`src/rtl/chime_pkg.sv`:
```
// chime_pkg: shared state encoding, time constants and the strike-count helper
// for the hourly/half-hour chime.
// Optional feature macro: QUARTER_CHIME_EN (quarter-hour chimes, 4 lead-in strikes on the hour).
package chime_pkg;

   typedef enum logic [1:0] {
      ST_IDLE = 2'd0,
      ST_ON   = 2'd1,
      ST_OFF  = 2'd2
   } chime_state_t;

   localparam logic [5:0] HOURS_PER_DAY      = 6'd24;
   localparam logic [5:0] HOURS_PER_HALF_DAY = 6'd12;
   localparam logic [5:0] HALF_MIN           = 6'd30;
   localparam int         STRIKE_W           = 5;

`ifdef QUARTER_CHIME_EN
   localparam logic [5:0] QUARTER_MIN        = 6'd15;
   localparam logic [5:0] THREE_QUARTER_MIN  = 6'd45;
   localparam logic [STRIKE_W-1:0] MAX_STRIKES     = 5'd16;
   localparam logic [STRIKE_W-1:0] LEAD_IN_STRIKES = 5'd4;
   localparam logic [STRIKE_W-1:0] HALF_STRIKES    = 5'd2;
`else
   localparam logic [STRIKE_W-1:0] MAX_STRIKES     = 5'd12;
   localparam logic [STRIKE_W-1:0] LEAD_IN_STRIKES = 5'd0;
   localparam logic [STRIKE_W-1:0] HALF_STRIKES    = 5'd1;
`endif

   // Number of strikes for a chime boundary; 0 means "no burst".
   // Assumes second==0 has already been decoded by the caller.
   function automatic logic [STRIKE_W-1:0] strike_count(input logic [5:0] hour,
                                                         input logic [5:0] minute,
                                                         input logic       half_ok);
      logic [STRIKE_W-1:0] n;
      logic [STRIKE_W-1:0] h12;
      n   = 5'd0;
      h12 = 5'd0;
      if (hour >= HOURS_PER_DAY) begin
         n = 5'd0;
      end else if (minute == 6'd0) begin
         if (hour == 6'd0) begin
            h12 = 5'd12;
         end else if (hour > HOURS_PER_HALF_DAY) begin
            h12 = 5'(hour - HOURS_PER_HALF_DAY);
         end else begin
            h12 = hour[4:0];
         end
         n = h12 + LEAD_IN_STRIKES;
      end else if (minute == HALF_MIN) begin
         n = half_ok ? HALF_STRIKES : 5'd0;
`ifdef QUARTER_CHIME_EN
      end else if (minute == QUARTER_MIN) begin
         n = 5'd1;
      end else if (minute == THREE_QUARTER_MIN) begin
         n = 5'd3;
`endif
      end else begin
         n = 5'd0;
      end
      return (n > MAX_STRIKES) ? MAX_STRIKES : n;
   endfunction

endpackage

```
`src/rtl/chime_trigger_det.sv`:
```
// chime_trigger_det: decodes chime boundaries, detects the rising edge of a
// match, applies enable and quiet-window suppression and supplies the strike count.
// Optional feature macro: QUARTER_CHIME_EN (also matches :15/:30/:45, half_en ignored).
module chime_trigger_det
   import chime_pkg::*;
#(
   parameter int QUIET_START = 22,
   parameter int QUIET_END   = 7,
   parameter int CNT_W       = 4
) (
   input  logic             clk_1Hz,
   input  logic             rst_n,
   input  logic [5:0]       hour,
   input  logic [5:0]       minute,
   input  logic [5:0]       second,
   input  logic             chime_en,
   input  logic             half_en,
   output logic             trig,
   output logic [CNT_W-1:0] strike_n
);

   localparam logic [5:0] Q_START = 6'(QUIET_START);
   localparam logic [5:0] Q_END   = 6'(QUIET_END);

   logic                half_ok_s;
   logic                match_s;
   logic                match_r;
   logic                quiet_s;
   logic [STRIKE_W-1:0] count_s;

`ifdef QUARTER_CHIME_EN
   // The :30 chime always sounds (2 strikes) when quarter chimes are on.
   logic unused_half_s;
   assign unused_half_s = half_en;
   assign half_ok_s     = 1'b1;
`else
   assign half_ok_s     = half_en;
`endif

   // Decode whether the current time sits on a chime boundary.
   always_comb begin
      match_s = 1'b0;
      if (second != 6'd0) begin
         match_s = 1'b0;
      end else if (minute == 6'd0) begin
         match_s = 1'b1;
      end else if (minute == HALF_MIN) begin
         match_s = half_ok_s;
`ifdef QUARTER_CHIME_EN
      end else if ((minute == QUARTER_MIN) || (minute == THREE_QUARTER_MIN)) begin
         match_s = 1'b1;
`endif
      end else begin
         match_s = 1'b0;
      end
   end

   // Remember last cycle's match so a held boundary time only triggers once.
   always_ff @(posedge clk_1Hz or negedge rst_n) begin
      if (!rst_n) begin
         match_r <= 1'b0;
      end else begin
         match_r <= match_s;
      end
   end

   // Quiet window check; the window wraps midnight when START > END.
   always_comb begin
      quiet_s = 1'b0;
      if (Q_START == Q_END) begin
         quiet_s = 1'b0;
      end else if (Q_START < Q_END) begin
         quiet_s = (hour >= Q_START) && (hour < Q_END);
      end else begin
         quiet_s = (hour >= Q_START) || (hour < Q_END);
      end
   end

   // Strike count and the accepted-trigger strobe for this cycle.
   always_comb begin
      count_s  = strike_count(hour, minute, half_ok_s);
      strike_n = CNT_W'(count_s);
      trig     = match_s & ~match_r & chime_en & ~quiet_s &
                 (count_s != {STRIKE_W{1'b0}});
   end

endmodule

```
`src/rtl/chime_sequencer.sv`:
```
// chime_sequencer: hourly/half-hour chime generator. Holds the strike FSM,
// the tick and strike counters and all registered outputs; trigger decode lives
// in chime_trigger_det.
// Optional feature macro: QUARTER_CHIME_EN (quarter chimes; needs CNT_W >= 5).
module chime_sequencer
   import chime_pkg::*;
#(
   parameter int ON_TICKS    = 1,
   parameter int OFF_TICKS   = 1,
   parameter int QUIET_START = 22,
   parameter int QUIET_END   = 7,
   parameter int CNT_W       = 4
) (
   input  logic             clk_1Hz,
   input  logic             rst_n,
   input  logic [5:0]       hour,
   input  logic [5:0]       minute,
   input  logic [5:0]       second,
   input  logic             chime_en,
   input  logic             half_en,
   output logic             LED,
   output logic             busy,
   output logic             done,
   output logic [CNT_W-1:0] strikes_left,
   output logic             missed
);

   localparam int TICK_MAX = (ON_TICKS > OFF_TICKS) ? ON_TICKS : OFF_TICKS;
   localparam int TICK_W   = $clog2(TICK_MAX) + 1;

   localparam logic [TICK_W-1:0] TICK_ZERO = {TICK_W{1'b0}};
   localparam logic [TICK_W-1:0] TICK_ONE  = TICK_W'(1);
   localparam logic [TICK_W-1:0] ON_LOAD   = TICK_W'(ON_TICKS - 1);
   localparam logic [TICK_W-1:0] OFF_LOAD  = TICK_W'(OFF_TICKS - 1);
   localparam logic [CNT_W-1:0]  CNT_ZERO  = {CNT_W{1'b0}};
   localparam logic [CNT_W-1:0]  CNT_ONE   = CNT_W'(1);

   chime_state_t      state_r;
   logic [TICK_W-1:0] tick_r;
   logic              trig_s;
   logic [CNT_W-1:0]  strike_n_s;

   chime_trigger_det #(
      .QUIET_START (QUIET_START),
      .QUIET_END   (QUIET_END),
      .CNT_W       (CNT_W)
   ) u_trig (
      .clk_1Hz  (clk_1Hz),
      .rst_n    (rst_n),
      .hour     (hour),
      .minute   (minute),
      .second   (second),
      .chime_en (chime_en),
      .half_en  (half_en),
      .trig     (trig_s),
      .strike_n (strike_n_s)
   );

   // Strike FSM: IDLE -> ON -> OFF -> ON ... -> IDLE, all outputs registered.
   always_ff @(posedge clk_1Hz or negedge rst_n) begin
      if (!rst_n) begin
         state_r      <= ST_IDLE;
         tick_r       <= TICK_ZERO;
         LED          <= 1'b0;
         busy         <= 1'b0;
         done         <= 1'b0;
         missed       <= 1'b0;
         strikes_left <= CNT_ZERO;
      end else begin
         done   <= 1'b0;
         missed <= 1'b0;
         case (state_r)
            ST_IDLE: begin
               if (trig_s) begin
                  state_r      <= ST_ON;
                  tick_r       <= ON_LOAD;
                  LED          <= 1'b1;
                  busy         <= 1'b1;
                  strikes_left <= strike_n_s;
               end else begin
                  tick_r       <= TICK_ZERO;
                  LED          <= 1'b0;
                  busy         <= 1'b0;
                  strikes_left <= CNT_ZERO;
               end
            end
            ST_ON: begin
               // A trigger during a burst is dropped but reported.
               missed <= trig_s;
               if (tick_r == TICK_ZERO) begin
                  state_r <= ST_OFF;
                  tick_r  <= OFF_LOAD;
                  LED     <= 1'b0;
               end else begin
                  tick_r  <= tick_r - TICK_ONE;
               end
            end
            ST_OFF: begin
               missed <= trig_s;
               if (tick_r == TICK_ZERO) begin
                  if (strikes_left == CNT_ONE) begin
                     state_r      <= ST_IDLE;
                     tick_r       <= TICK_ZERO;
                     busy         <= 1'b0;
                     done         <= 1'b1;
                     strikes_left <= CNT_ZERO;
                  end else begin
                     state_r      <= ST_ON;
                     tick_r       <= ON_LOAD;
                     LED          <= 1'b1;
                     strikes_left <= strikes_left - CNT_ONE;
                  end
               end else begin
                  tick_r <= tick_r - TICK_ONE;
               end
            end
            default: begin
               state_r      <= ST_IDLE;
               tick_r       <= TICK_ZERO;
               LED          <= 1'b0;
               busy         <= 1'b0;
               strikes_left <= CNT_ZERO;
            end
         endcase
      end
   end

endmodule

```
`config.mk`:
```
export PLATFORM = asap7
export DESIGN_NAME = chime_sequencer
export DESIGN_NICKNAME = d
export VERILOG_FILES = /design/src/rtl/chime_pkg.sv /design/src/rtl/chime_trigger_det.sv /design/src/rtl/chime_sequencer.sv
export SDC_FILE = /design/constraint.sdc
export NUM_CORES = 1
export LEC_CHECK = 0
export BUFFER_PORTS_ARGS = -buffer_cell BUFx2_ASAP7_75t_R
export CAP_MARGIN = 5
export CORE_MARGIN = 2
export CORE_UTILIZATION = 40
export CORNER = BC
export CTS_CLUSTER_DIAMETER = 20
export CTS_CLUSTER_SIZE = 12
export DETAILED_ROUTE_END_ITERATION = 6
export GPL_TIMING_DRIVEN = 0
export PLACE_DENSITY = 0.77
export SLEW_MARGIN = 10
export SYNTH_ARGS = -nofsm -noshare
export SYNTH_HDL_FRONTEND = slang
export SYNTH_SLANG_ARGS = --single-unit
```
`constraint.sdc`:
```
# times in ps, capacitances in fF
create_clock -name clk_1Hz -period 160 [get_ports clk_1Hz]
set_input_delay 8 -clock clk_1Hz [delete_from_list [all_inputs] [get_ports clk_1Hz]]
set_output_delay 8 -clock clk_1Hz [all_outputs]
set_load 5 [all_outputs]
```
# ---- Yosys cells after proc, flatten, opt, wreduce, memory -nomap -nowiden
# Cells that the tools add are included.
dict set report op_classes {
  bitwise_logic 7
  n_eq_ne 9
  n_div 0
  n_mul 0
  reduce_logical 11
  magnitude_cmp 5
  n_addsub 3
  mux 33
  shift 0
}
# operator n
set op_table {}
lappend op_table {{2-to-1 mux 5 bit} 6}
lappend op_table {{2-to-1 mux 1 bit} 17}
lappend op_table {{greater-or-equal comparator 6 x 5 -> 1 bit, second input constant} 2}
lappend op_table {{logical NOT 6 bit} 2}
lappend op_table {{2-to-1 mux 4 bit} 3}
lappend op_table {{case mux 4 bit (3 select lines)} 1}
lappend op_table {{AND reduction 3 bit} 3}
lappend op_table {{inequality test 2 bit, second input constant} 4}
lappend op_table {{equality test 6 x 5 -> 1 bit, second input constant} 1}
lappend op_table {{> comparator 6 x 4 -> 1 bit, second input constant} 1}
lappend op_table {{< comparator 6 x 3 -> 1 bit, second input constant} 1}
lappend op_table {{2-to-1 mux 2 bit} 3}
lappend op_table {{case mux 1 bit (3 select lines)} 2}
lappend op_table {{case mux 2 bit (3 select lines)} 1}
lappend op_table {{nonzero test 6 bit} 1}
lappend op_table {{> comparator 5 x 4 -> 1 bit, second input constant} 1}
lappend op_table {{nonzero test 5 bit} 1}
lappend op_table {{subtractor 5 x 4 -> 5 bit, second input constant} 1}
lappend op_table {{AND 1 bit} 4}
lappend op_table {{equality test 4 x 1 -> 1 bit, second input constant} 1}
lappend op_table {{subtractor 4 x 1 -> 4 bit, second input constant} 1}
lappend op_table {{inverter 1 bit} 3}
lappend op_table {{equality test 2 x 1 -> 1 bit, second input constant} 1}
lappend op_table {{equality test 2 bit, second input constant} 1}
lappend op_table {{6 further kinds} 6}
dict set report word_totals {
  rom_bits 0
  latchBits 0
  ff_bits 12
  wordCells 76
  inputBits 22
  ram_bits 0
  out_inout_bits 8
  n_memories 0
}

# ---- Logic depth before layout (Yosys ltp)
# Gate-level depths: netlist of run 1.
dict set report logic_depth {
  depth_word 11
  mapped_depth 6
  mapped_depth_nobuf 5
}

# ---- Modules after synthesis
# From an unflattened synthesis of run 1, not the netlist that was laid out.
dict set report hier_totals {
  hier_cells 88
  area_unflattened_um2 11.022
}
# mod area_each_um2 instances seq_area_each_um2 cells_each
set by_module_without_submodules {}
lappend by_module_without_submodules {chime_sequencer 7.100 1 3.791 50}
lappend by_module_without_submodules {chime_trigger_det 3.922 1 0.379 38}

# ---- Worst setup path before layout of run 1
# No wires, ideal clock.
dict set report synth_path {
  path_type {input -> register}
  startpoint {input hour[2]}
  endpoint {register strikes_left[1]}
  path_stages 6
  arrival_time_ps 131.3
  setup_time_ps 14.6
  required_time_ps 145.4
  path_slack_ps 14.0
  n_path_buf 1
  cell_sequence {BUFx6f AND3x1 OR4x1 AND5x1 AND5x1 AO21x2}
}
dict set report synth_between {
  elab_chain_cells 11
  word_cells_on_any_way 19
}
# element line
set synth_rtl {}
lappend synth_rtl {{start, declared} chime_sequencer.sv:16} ;# input logic [5:0] hour,
lappend synth_rtl {{subtractor 5 x 4 -> 5 bit / > comparator 6 x 4 -> 1 bit (equally long branches)} {chime_pkg.sv:44, chime_pkg.sv:43}}
lappend synth_rtl {{2-to-1 mux 5 bit} chime_pkg.sv:43} ;# end else if (hour > HOURS_PER_HALF_DAY) begin
lappend synth_rtl {{2-to-1 mux 5 bit} chime_pkg.sv:41} ;# if (hour == 6'd0) begin
lappend synth_rtl {{2-to-1 mux 5 bit} chime_pkg.sv:40} ;# end else if (minute == 6'd0) begin
lappend synth_rtl {{2-to-1 mux 5 bit} chime_pkg.sv:38} ;# if (hour >= HOURS_PER_DAY) begin
lappend synth_rtl {{> comparator 5 x 4 -> 1 bit} chime_pkg.sv:60} ;# return (n > MAX_STRIKES) ? MAX_STRIKES : n;
lappend synth_rtl {{2-to-1 mux 5 bit} chime_pkg.sv:60}
lappend synth_rtl {{nonzero test 5 bit} chime_trigger_det.sv:84} ;# (count_s != {STRIKE_W{1'b0}});
lappend synth_rtl {{AND 1 bit} chime_trigger_det.sv:83} ;# trig = match_s & ~match_r & chime_en & ~quiet_s &
lappend synth_rtl {{2-to-1 mux 4 bit (*)} chime_sequencer.sv:74} ;# if (trig_s) begin
lappend synth_rtl {{case mux 4 bit (3 select lines) (*)} chime_sequencer.sv:72} ;# case (state_r)
lappend synth_rtl {{end signal, assigned} chime_sequencer.sv:79} ;# strikes_left <= strike_n_s;
lappend synth_rtl {{end signal, assigned} chime_sequencer.sv:111} ;# strikes_left <= strikes_left - CNT_ONE;
lappend synth_rtl {{end, declared} chime_sequencer.sv:24} ;# output logic [CNT_W-1:0] strikes_left,
# Mark *: on every way between the ends. The rest lies on a longest branch, timed or not.
# A chain may end at the register's enable or synchronous reset.

# ---- Worst setup path after layout of run 1
dict set report layout_path {
  startpoint {register state_r[1]}
  endpoint {register strikes_left[1]}
}
dict set report layout_between {
  elab_chain_cells 3
  word_cells_on_any_way 7
}
# element line
set layout_rtl {}
lappend layout_rtl {{start, declared} chime_sequencer.sv:38} ;# chime_state_t state_r;
lappend layout_rtl {{start signal, assigned} chime_sequencer.sv:62} ;# state_r <= ST_IDLE;
lappend layout_rtl {{start signal, assigned} chime_sequencer.sv:75} ;# state_r <= ST_ON;
lappend layout_rtl {{start signal, assigned} chime_sequencer.sv:91} ;# state_r <= ST_OFF;
lappend layout_rtl {{equality test 2 bit / equality test 2 x 1 -> 1 bit (equally long branches)} chime_sequencer.sv:72}
lappend layout_rtl {{inequality test 2 bit (no line) / inverter 1 bit (equally long branches)} -}
lappend layout_rtl {{AND reduction 2 bit (no line)} -}
# Several ways; a longest one is shown, not always the timed one.

==> impl_metrics.yaml, run 1 <==
detailed_routing:
  drt_iter0_markers: 29
  firstDrtPassIters: 4
  drc_errors: 0
  wl_m4_um: 40
  top_layer: "M5"
  wl_um: 241
  wl_m3_um: 104
  m2_length_um: 85
  viasPerCell: 5.783
  num_vias: 931
  drtAntennaViolNets: 0
  route.detailed.wl_per_inst_um: 1.497
floorplanning:
  num_rows: 18
  io_pins: 30
  dieArea_um2: 82.17
  start_util_pct: 42.51
  die_w_um: 9.065
  die_y_um: 9.065
  coreArea_um2: 24.14
yosys:
  yosysUniqueCellTypes: 25
  yosysWarnings: 1
  netlist_area_um2: 10.26
  avgSynthCellArea_um2: 0.1316
  netlist_top_cells_area: "DFFASRHQNx1, AO21x1, AND2x2"
  synth_top_cell_area_share_pct: 40.63
  synth_flop_cell: "DFFASRHQNx1"
  synth_largest_area_cell: "DFFASRHQNx1"
  synth_seq_cells: 11
  synthCells: 78
  yosysSeqAreaShare_pct: 40.63
  async_reset_ff_share_pct: 100.0
timing:
  fin_tns_setup_ps: 0
  max_clock_freq_mhz: 6696
  slew_violations: 0
  finalSetupViolations: 0
  tightest_slew_ps: 39.48
  slew_headroom_pct: 87.66
  hold_viol_final: 0
  finalCriticalPeriod_ps: 149.3
  fin_crit_sh_pct: 93.34
  rsz0062_at_grt: "no"
  skew_ps: 1.676
setup_path:
  crit_path_start_kind: "flip-flop"
  critPathMaxFanout: 9
  crit_required_ps: 176
  cp_slowest_cell: "DFFASRHQNx1"
  endpoint_kind: "flip-flop"
  crit_buf_inv: 1
  path_delay_family: "flip-flops"
  arrival_ps: 166
  path_class: "reg -> reg"
  crit_chain: "INVx1, AND2x2, AO21x1, AO32x1, AO21x2"
  cp_slowest_stage_delay_ps: 46
placement:
  place_area_um2: 13.79
  portBuffers: 28
  gp_congestion: 0.5214
  dp_hpwl_um: 205.3
finish:
  nFillCells: 153
  area_delta_synth_final_pct: 40.77
  num-nets-final: 148
  final_area_um2: 14.45
  drive_gt1_share_pct: 43.20
  num_antenna_cells: 0
clock_network:
  cts.sinks: 11
  clock_latency_ps: 29
  cts_tree: "done"
  cts-root-buf: "BUFx2"
  clockBufferDepth: 2
  cts_buffers: 3
  clk_pin_slew_ps: 15
  ctsHtreeMaxLevel: 1
  ctsResizeCount: 0
pwr:
  power.leakage_uw: 0.007671
  ir_drop_v: 0.004429
  total_power_uw: 159.7
  powerDensity_nw_per_um2: 11050
global_route:
  grt-ovfl-total: 0
  grt_max_degree: 12
  grt_pass1_vias: 901
  grt_first_pass_wirelength_um: 395
  grt_usage_pct: 3.830
flow_run:
  drv_cap: 0
hold_path:
  hp-class: "in -> async"
run_status:
  outcome: "finished clean"
## cell usage after synthesis (2+ instances only)
library cell and number:
NOR2x1 3, DFFASRHQNx1 11, OA211x2 2, AND5x1 2
OR3x1 2, AND3x1 4, AND2x2 6, AO32x1 2
INVx1 12, NOR3x1 2, NAND2x1 3, OR4x1 5
AO21x2 3, AO21x1 10
## cell usage in the layout, fill, tap and decap left out, types with 3 or more instances in the layout
master / count
BUFx2: 37
INVx1: 12
DFFASRHQNx1: 11
TIEHIx1: 11
AO21x1: 10
AND2x2: 6
OR4x1: 5
AND3x1: 4
NOR2x1: 3
NAND2x1: 3
AO21x2: 3
## cells by family after synthesis
kind of cell	after synthesis	share of synthesized area (%)
simple gates	30	28.98
compound gates	21	20.60
buf+inv	13	6.534
flops	11	40.63
xor+xnor	1	1.563
fa+ha+maj	1	1.278
other cells	1	0.4261
## power by group
part	total, µW	internal (µW)	switching (µW)	leakage, µW
registers	56.1	55.9	0.160	0.00109
clock network	66.6	33.1	33.5	0.000174
logic	37.0	18.7	18.3	0.00641
## layer usage
metal	GRT usage, %	up-vias
M4	3.313	15
M5	1.653	0
M7	0	-
M3	6.664	71
M1	-	359
M6	0	0
M2	7.402	486
## registers in the layout, summed over array words and instances (netlist names)
signal	cells
LED	1
busy	1
done	1
missed	1
state_r	2
strikes_left	4
u_trig.match_r	1
## what timing repair did
| item | 4_1_cts | 5_1_grt |
|---|---|---|
| endpoints found under the hold margin | 13 | 0 |
| hold buffers | 5 | 0 |
| setup buffers | 0 | 0 |
## worst paths after layout
kind	from	end	slack, ps	cells after the start
min in group clk_1Hz	minute[2]	u_trig.match_r	5	3
max in group asynchronous	rst_n	missed	148	3
setup reg to reg	state_r[1]	strikes_left[1]	11	5
hold reg to reg	busy	busy	48	2
hold / removal	rst_n	strikes_left[2]	0.5	3
setup / recovery	state_r[1]	strikes_left[1]	11	5
## metrics by stage
step                hold slack [ps]  worst slack [ps]  util [%]  std cells
floorplan                    -8.904             14.01         -         88
global placement              12.87             4.531     57.13        152
detailed placement            12.81             3.832     57.13        152
CTS                           1.044             10.88     59.84        161
global route                 0.8370             5.734     59.84        161
finish                       0.5241             10.66     59.84        161
## area by class of cell
type	instances	area [µm²]	area share (%)
Tap cell	36	1.050	7.265
Inverter	12	0.5249	3.633
Sequential cell	11	4.170	28.86
Buffer	1	0.1458	1.009
Multi-Input combinational cell	53	5.380	37.24
Tie cell	11	0.4811	3.330
Timing Repair Buffer	33	2.406	16.65
Clock buffer	4	0.2916	2.018
## worst register-to-register path: stages, from the launching register on
cell and delay [ps]:
DFFASRHQNx1 46, INVx1 18, AND2x2 27, AO21x1 16, AO32x1 18, AO21x2 12
Note: power is estimated with default switching activity, not from simulation.
==> run 2, diff against run 1 <==
==> constraint.sdc (replaced) <==
# times in ps, capacitances in fF
create_clock -name clk_1Hz -period 140 [get_ports clk_1Hz]
set_input_delay 7 -clock clk_1Hz [delete_from_list [all_inputs] [get_ports clk_1Hz]]
set_output_delay 7 -clock clk_1Hz [all_outputs]
set_load 5 [all_outputs]
==> impl_metrics.yaml, run 2 (synthesis results as in run 1) <==
hold_path:
  min_from: "half_en"
  hp-class: "in -> reg"
  holdPathStages: 3
  worstHoldEndpoint: "u_trig.match_r"
floorplanning:
  num_rows: 18
  coreArea_um2: 24.14
  die_w_um: 9.065
  die_y_um: 9.065
  dieArea_um2: 82.17
  start_util_pct: 42.51
  io_pins: 30
finish:
  regMostFlops: "strikes_left"
  nFillCells: 125
  fin_cells: 167
  num_antenna_cells: 0
  multi_input_area_um2: 5.511
  largest_reg_flops: 4
  reg_top3: "strikes_left: 4 flops, state_r: 2 flops"
  area_delta_synth_final_pct: 48.73
  num-nets-final: 154
  drive_gt1_share_pct: 47.33
  regArea_um2: 4.170
  final_cell_mix: "BUFx2, DFFASRHQNx1, TIEHIx1, INVx1, AO21x1"
  final_common_cell: "BUFx2"
timing:
  slew_headroom_pct: 87.75
  fin_crit_sh_pct: 99.88
  fin_tns_setup_ps: 0
  finalCriticalPeriod_ps: 139.8
  slew_violations: 0
  finalSetupViolations: 0
  rsz0062_at_grt: "yes"
  tightest_slew_ps: 39.20
  skew_ps: 2.142
  max_clock_freq_mhz: 7152
  hold_viol_final: 0
  whs_ps: 3.159
pwr:
  switching_power_uw: 63.97
  p_clk_share_pct: 52.7
  power.leakage_uw: 0.008844
  seq_power_share_pct: 28.2
  powerDensity_nw_per_um2: 14830
  total_power_uw: 226.4
  comb_power_share_pct: 19.1
  internal-power_uw: 162.4
  ir_drop_v: 0.009663
  swShare_pct: 28.25
clock_network:
  clk_pin_slew_ps: 17
  cts.sinks: 11
  clockBufferDepth: 2
  cts-root-buf: "BUFx2"
  ctsHtreeMaxLevel: 1
  cts_tree: "done"
  cts_buffers: 3
  clock_latency_ps: 30
detailed_routing:
  viasPerCell: 5.551
  drc_errors: 0
  drtAntennaViolNets: 0
  wl_um: 245
  wl_m4_um: 42
  drt_iter0_markers: 5
  top_layer: "M5"
  wl_m3_um: 112
  firstDrtPassIters: 4
  route.detailed.wl_per_inst_um: 1.467
  m2_length_um: 71
  num_vias: 927
global_route:
  grt_first_pass_wirelength_um: 413
  grt_usage_pct: 4.021
  grt_pass1_vias: 925
  grt-ovfl-total: 0
  grt_max_degree: 12
setup_path:
  reg2reg_from: "strikes_left[0]"
  crit_buf_inv: 0
  cp_slowest_cell: "DFFASRHQNx1"
  crit_chain: "AND2x4, NAND2x1, AO21x1, AO32x1, AO21x2"
  r2r_end: "strikes_left[3]"
  r2r_setup_slack_ps: 0.2
  arrival_ps: 157
  cp_slowest_stage_delay_ps: 52
  endpoint_kind: "flip-flop"
  path_delay_family: "flip-flops"
  critPathMaxFanout: 4
  path_class: "reg -> reg"
  reg2reg_depth: 5
  crit_path_start_kind: "flip-flop"
  crit_required_ps: 157
run_status:
  outcome: "finished clean"
placement:
  portBuffers: 28
  gp_congestion: 0.5109
  dp.cells: 152
  dp_hpwl_um: 198.5
flow_run:
  drv_cap: 0
run 2: cell count changes in the layout (fill, tap and decap cells not counted), sizes merged:
cell  delta
BUF      +6
run 2: worst max path at each step:
stage | from | end | slack [ps] | cells past startpoint
floorplan | hour[2] | strikes_left[1] | 0.7 | 6
detailed placement | hour[1] | strikes_left[1] | -9 | 6
finish | strikes_left[0] | strikes_left[3] | 0.2 | 5
global placement | hour[1] | strikes_left[1] | -8 | 6
CTS | state_r[0] | strikes_left[3] | 0.9 | 4
global route | strikes_left[0] | strikes_left[3] | -4 | 5
run 2: layout make-up:
class / count / area share (%)
multi-input cells: 53 / 36.10
flip-flops and latches: 11 / 27.32
repair buffers: 39 / 19.10
well taps: 36 / 6.877
inverters: 12 / 3.534
tie cells: 11 / 3.152
clock buffers: 4 / 2.961
plain buffers: 1 / 0.9551
run 2: per-stage QoR:
step	instance area [µm²]	setup slack, ps	utilization, %
after floorplan	10.77	0.7081	-
after global placement	13.87	-8.138	57.43
after detailed placement	13.87	-8.836	57.43
after CTS	15.16	0.8610	62.80
after global routing	15.27	-4.038	63.22
final	15.27	0.1748	63.22
run 2: tightest hold or removal path, delay by kind of cell:
kind / cells / cell delay [ps]
and+or+nand+nor: 1 / 11
AOI/OAI and AO/OA: 1 / 18
buffers and inverters: 1 / 10
run 2: power groups by stage:
stage	registers [µW]	clock network, µW	logic (µW)
global route	63.9	123	45.4
finish	63.9	119	43.2
detailed placement	65.8	0	39.6
CTS	63.9	119	42.9
floorplan	65.8	0	18.4
global placement	65.8	0	39.0
run 2: metal layers:
metal,vias up,track usage (%)
M1,371,-
M4,16,2.905
M3,69,7.512
M5,0,2.583
M6,0,0
M7,-,0
M2,471,6.926
run 2: what timing repair did:
action	CTS	global route
hold buffers	6	0
hold endpoints to repair	13	0
pin swaps	3	4
gates resized for setup	1	1
setup buffers	4	1
endpoints found under the setup margin	2	3
==> run 3, diff against run 2 <==
--- a/config.mk
+++ b/config.mk
@@ -7,14 +7,14 @@
 export LEC_CHECK = 0
 export BUFFER_PORTS_ARGS = -buffer_cell BUFx2_ASAP7_75t_R
 export CAP_MARGIN = 5
-export CORE_MARGIN = 2
+export CORE_MARGIN = 1.5
 export CORE_UTILIZATION = 40
 export CORNER = BC
 export CTS_CLUSTER_DIAMETER = 20
 export CTS_CLUSTER_SIZE = 12
 export DETAILED_ROUTE_END_ITERATION = 6
 export GPL_TIMING_DRIVEN = 0
-export PLACE_DENSITY = 0.77
+export PLACE_DENSITY_LB_ADDON = 0.2
 export SLEW_MARGIN = 10
 export SYNTH_ARGS = -nofsm -noshare
 export SYNTH_HDL_FRONTEND = slang
==> impl_metrics.yaml, run 3 (synthesis results as in run 1) <==
timing:
  tightest_slew_ps: 40.54
  skew_ps: 1.744
  hold_viol_final: 0
  finalSetupViolations: 0
  fin_ws_ps: 0.7865
  slew_violations: 0
  whs_ps: 4.664
  max_clock_freq_mhz: 7183
  fin_tns_setup_ps: 0
  slew_headroom_pct: 87.33
  finalCriticalPeriod_ps: 139.2
  fin_crit_sh_pct: 99.44
  rsz0062_at_grt: "yes"
finish:
  regMostFlops: "strikes_left"
  final_cell_mix: "BUFx2, DFFASRHQNx1, TIEHIx1, INVx1, AO21x1"
  drive_gt1_share_pct: 48.51
  num-nets-final: 157
  utilization_pct: 62.96
  area_delta_synth_final_pct: 49.72
  num_antenna_cells: 0
  reg_top3: "strikes_left: 4 flops, state_r: 2 flops"
  largest_reg_flops: 4
  final_common_cell: "BUFx2"
setup_path:
  reg2reg_from: "state_r[0]"
  worstSetupEndpoint: "strikes_left[3]"
  r2r_end: "strikes_left[3]"
  startpoint: "state_r[0]"
  reg2reg_depth: 4
  arrival_ps: 165
  path_class: "reg -> reg"
  crit_required_ps: 166
  crit_path_start_kind: "flip-flop"
  endpoint_kind: "flip-flop"
  critPathMaxFanout: 5
  r2r_setup_slack_ps: 0.8
detailed_routing:
  firstDrtPassIters: 2
  drc_errors: 0
  wl_um: 235
  route.detailed.wl_per_inst_um: 1.382
  viasPerCell: 5.518
  num_vias: 938
  drt_iter0_markers: 18
  drtAntennaViolNets: 0
floorplanning:
  start_util_pct: 42.05
  num_rows: 18
  die_y_um: 8.065
  dieArea_um2: 65.04
  die_w_um: 8.065
  coreArea_um2: 24.41
  io_pins: 30
pwr:
  power.leakage_uw: 0.008971
  total_power_uw: 184.2
  swShare_pct: 32.76
  seq_power_share_pct: 34.8
  switching_power_uw: 60.36
  powerDensity_nw_per_um2: 11990
  internal-power_uw: 123.9
  comb_power_share_pct: 23.5
  p_clk_share_pct: 41.8
  ir_drop_v: 0.005351
hold_path:
  holdPathStages: 3
  hp-class: "in -> reg"
clock_network:
  cts.sinks: 11
  clock_latency_ps: 29
  cts_tree: "done"
  ctsHtreeMaxLevel: 1
  cts_buffers: 3
  clockBufferDepth: 2
  cts-root-buf: "BUFx2"
  clk_pin_slew_ps: 15
placement:
  portBuffers: 28
  dp_slack_ps: -9.145
  gp_congestion: 0.5325
  dp_hpwl_um: 190.8
run_status:
  outcome: "finished clean"
global_route:
  grt-ovfl-total: 0
  grt_usage_pct: 4.700
  grt_first_pass_wirelength_um: 408
  grt_max_degree: 12
  grt_pass1_vias: 994
flow_run:
  drv_cap: 0
## run 3: cell types whose count changed in the layout (fill, tap and decap cells not counted)
| cell | delta |
|---|---|
| AND2x2 | +1 |
| BUFx3 | +4 |
| AND2x4 | -1 |
| AO22x1 | +1 |
| NOR2x1 | -1 |
| BUFx12 | -1 |
| NOR2x2 | +1 |
| AO22x2 | -1 |
## run 3: how the worst min path moves through the flow
| stage | startpoint | end |
|---|---|---|
| 2_1_floorplan | rst_n | LED |
| 3_3_place_gp | rst_n | done |
| 3_5_place_dp | rst_n | done |
| 4_1_cts | minute[2] | u_trig.match_r |
| 5_1_grt | minute[2] | u_trig.match_r |
| 6_report | minute[2] | u_trig.match_r |
## run 3: timing repair
action	4_1_cts	5_1_grt
hold buffers	6	0
setup buffers	6	2
resized for setup	1	1
setup endpoints to repair	2	3
hold endpoints to repair	13	0
pin swaps	2	0
## run 3: stage by stage
stage,area [µm²],cells
finish,15.37,170
global route,15.37,170
CTS,15.18,168
detailed placement,13.87,152
global placement,13.87,152
floorplan,10.77,88
## run 3: layout make-up
class	count	area, µm²
fillers	136	9.040
plain buffers	1	0.1458
inverters	12	0.5395
tie cells	11	0.4811
well taps	36	1.050
repair buffers	42	3.193
flip-flops and latches	11	4.170
clock buffers	4	0.2916
multi-input cells	53	5.497
## run 3: worst max-delay path: stages (launching register included)
cell and delay (ps):
DFFASRHQNx1 56, AND2x4 23, AO21x1 15, AO32x1 22
AO21x2 18
## run 3: power by group through the flow
stage	Clock, µW	Combinational (µW)	Sequential [µW]
after global placement	0	39.1	65.8
after CTS	78.5	43.1	64.0
after detailed placement	0	39.7	65.8
after floorplan	0	18.4	65.8
after global routing	82.8	45.4	63.9
final	76.9	43.3	64.0
## run 3: per-layer routing
metal,track usage (%),vias to the layer above,routed length (µm)
M1,-,377,-
M2,7.965,480,74
M3,9.798,65,112
M4,3.038,16,33
M5,2.205,0,14
M6,0,0,0
M7,0,-,0
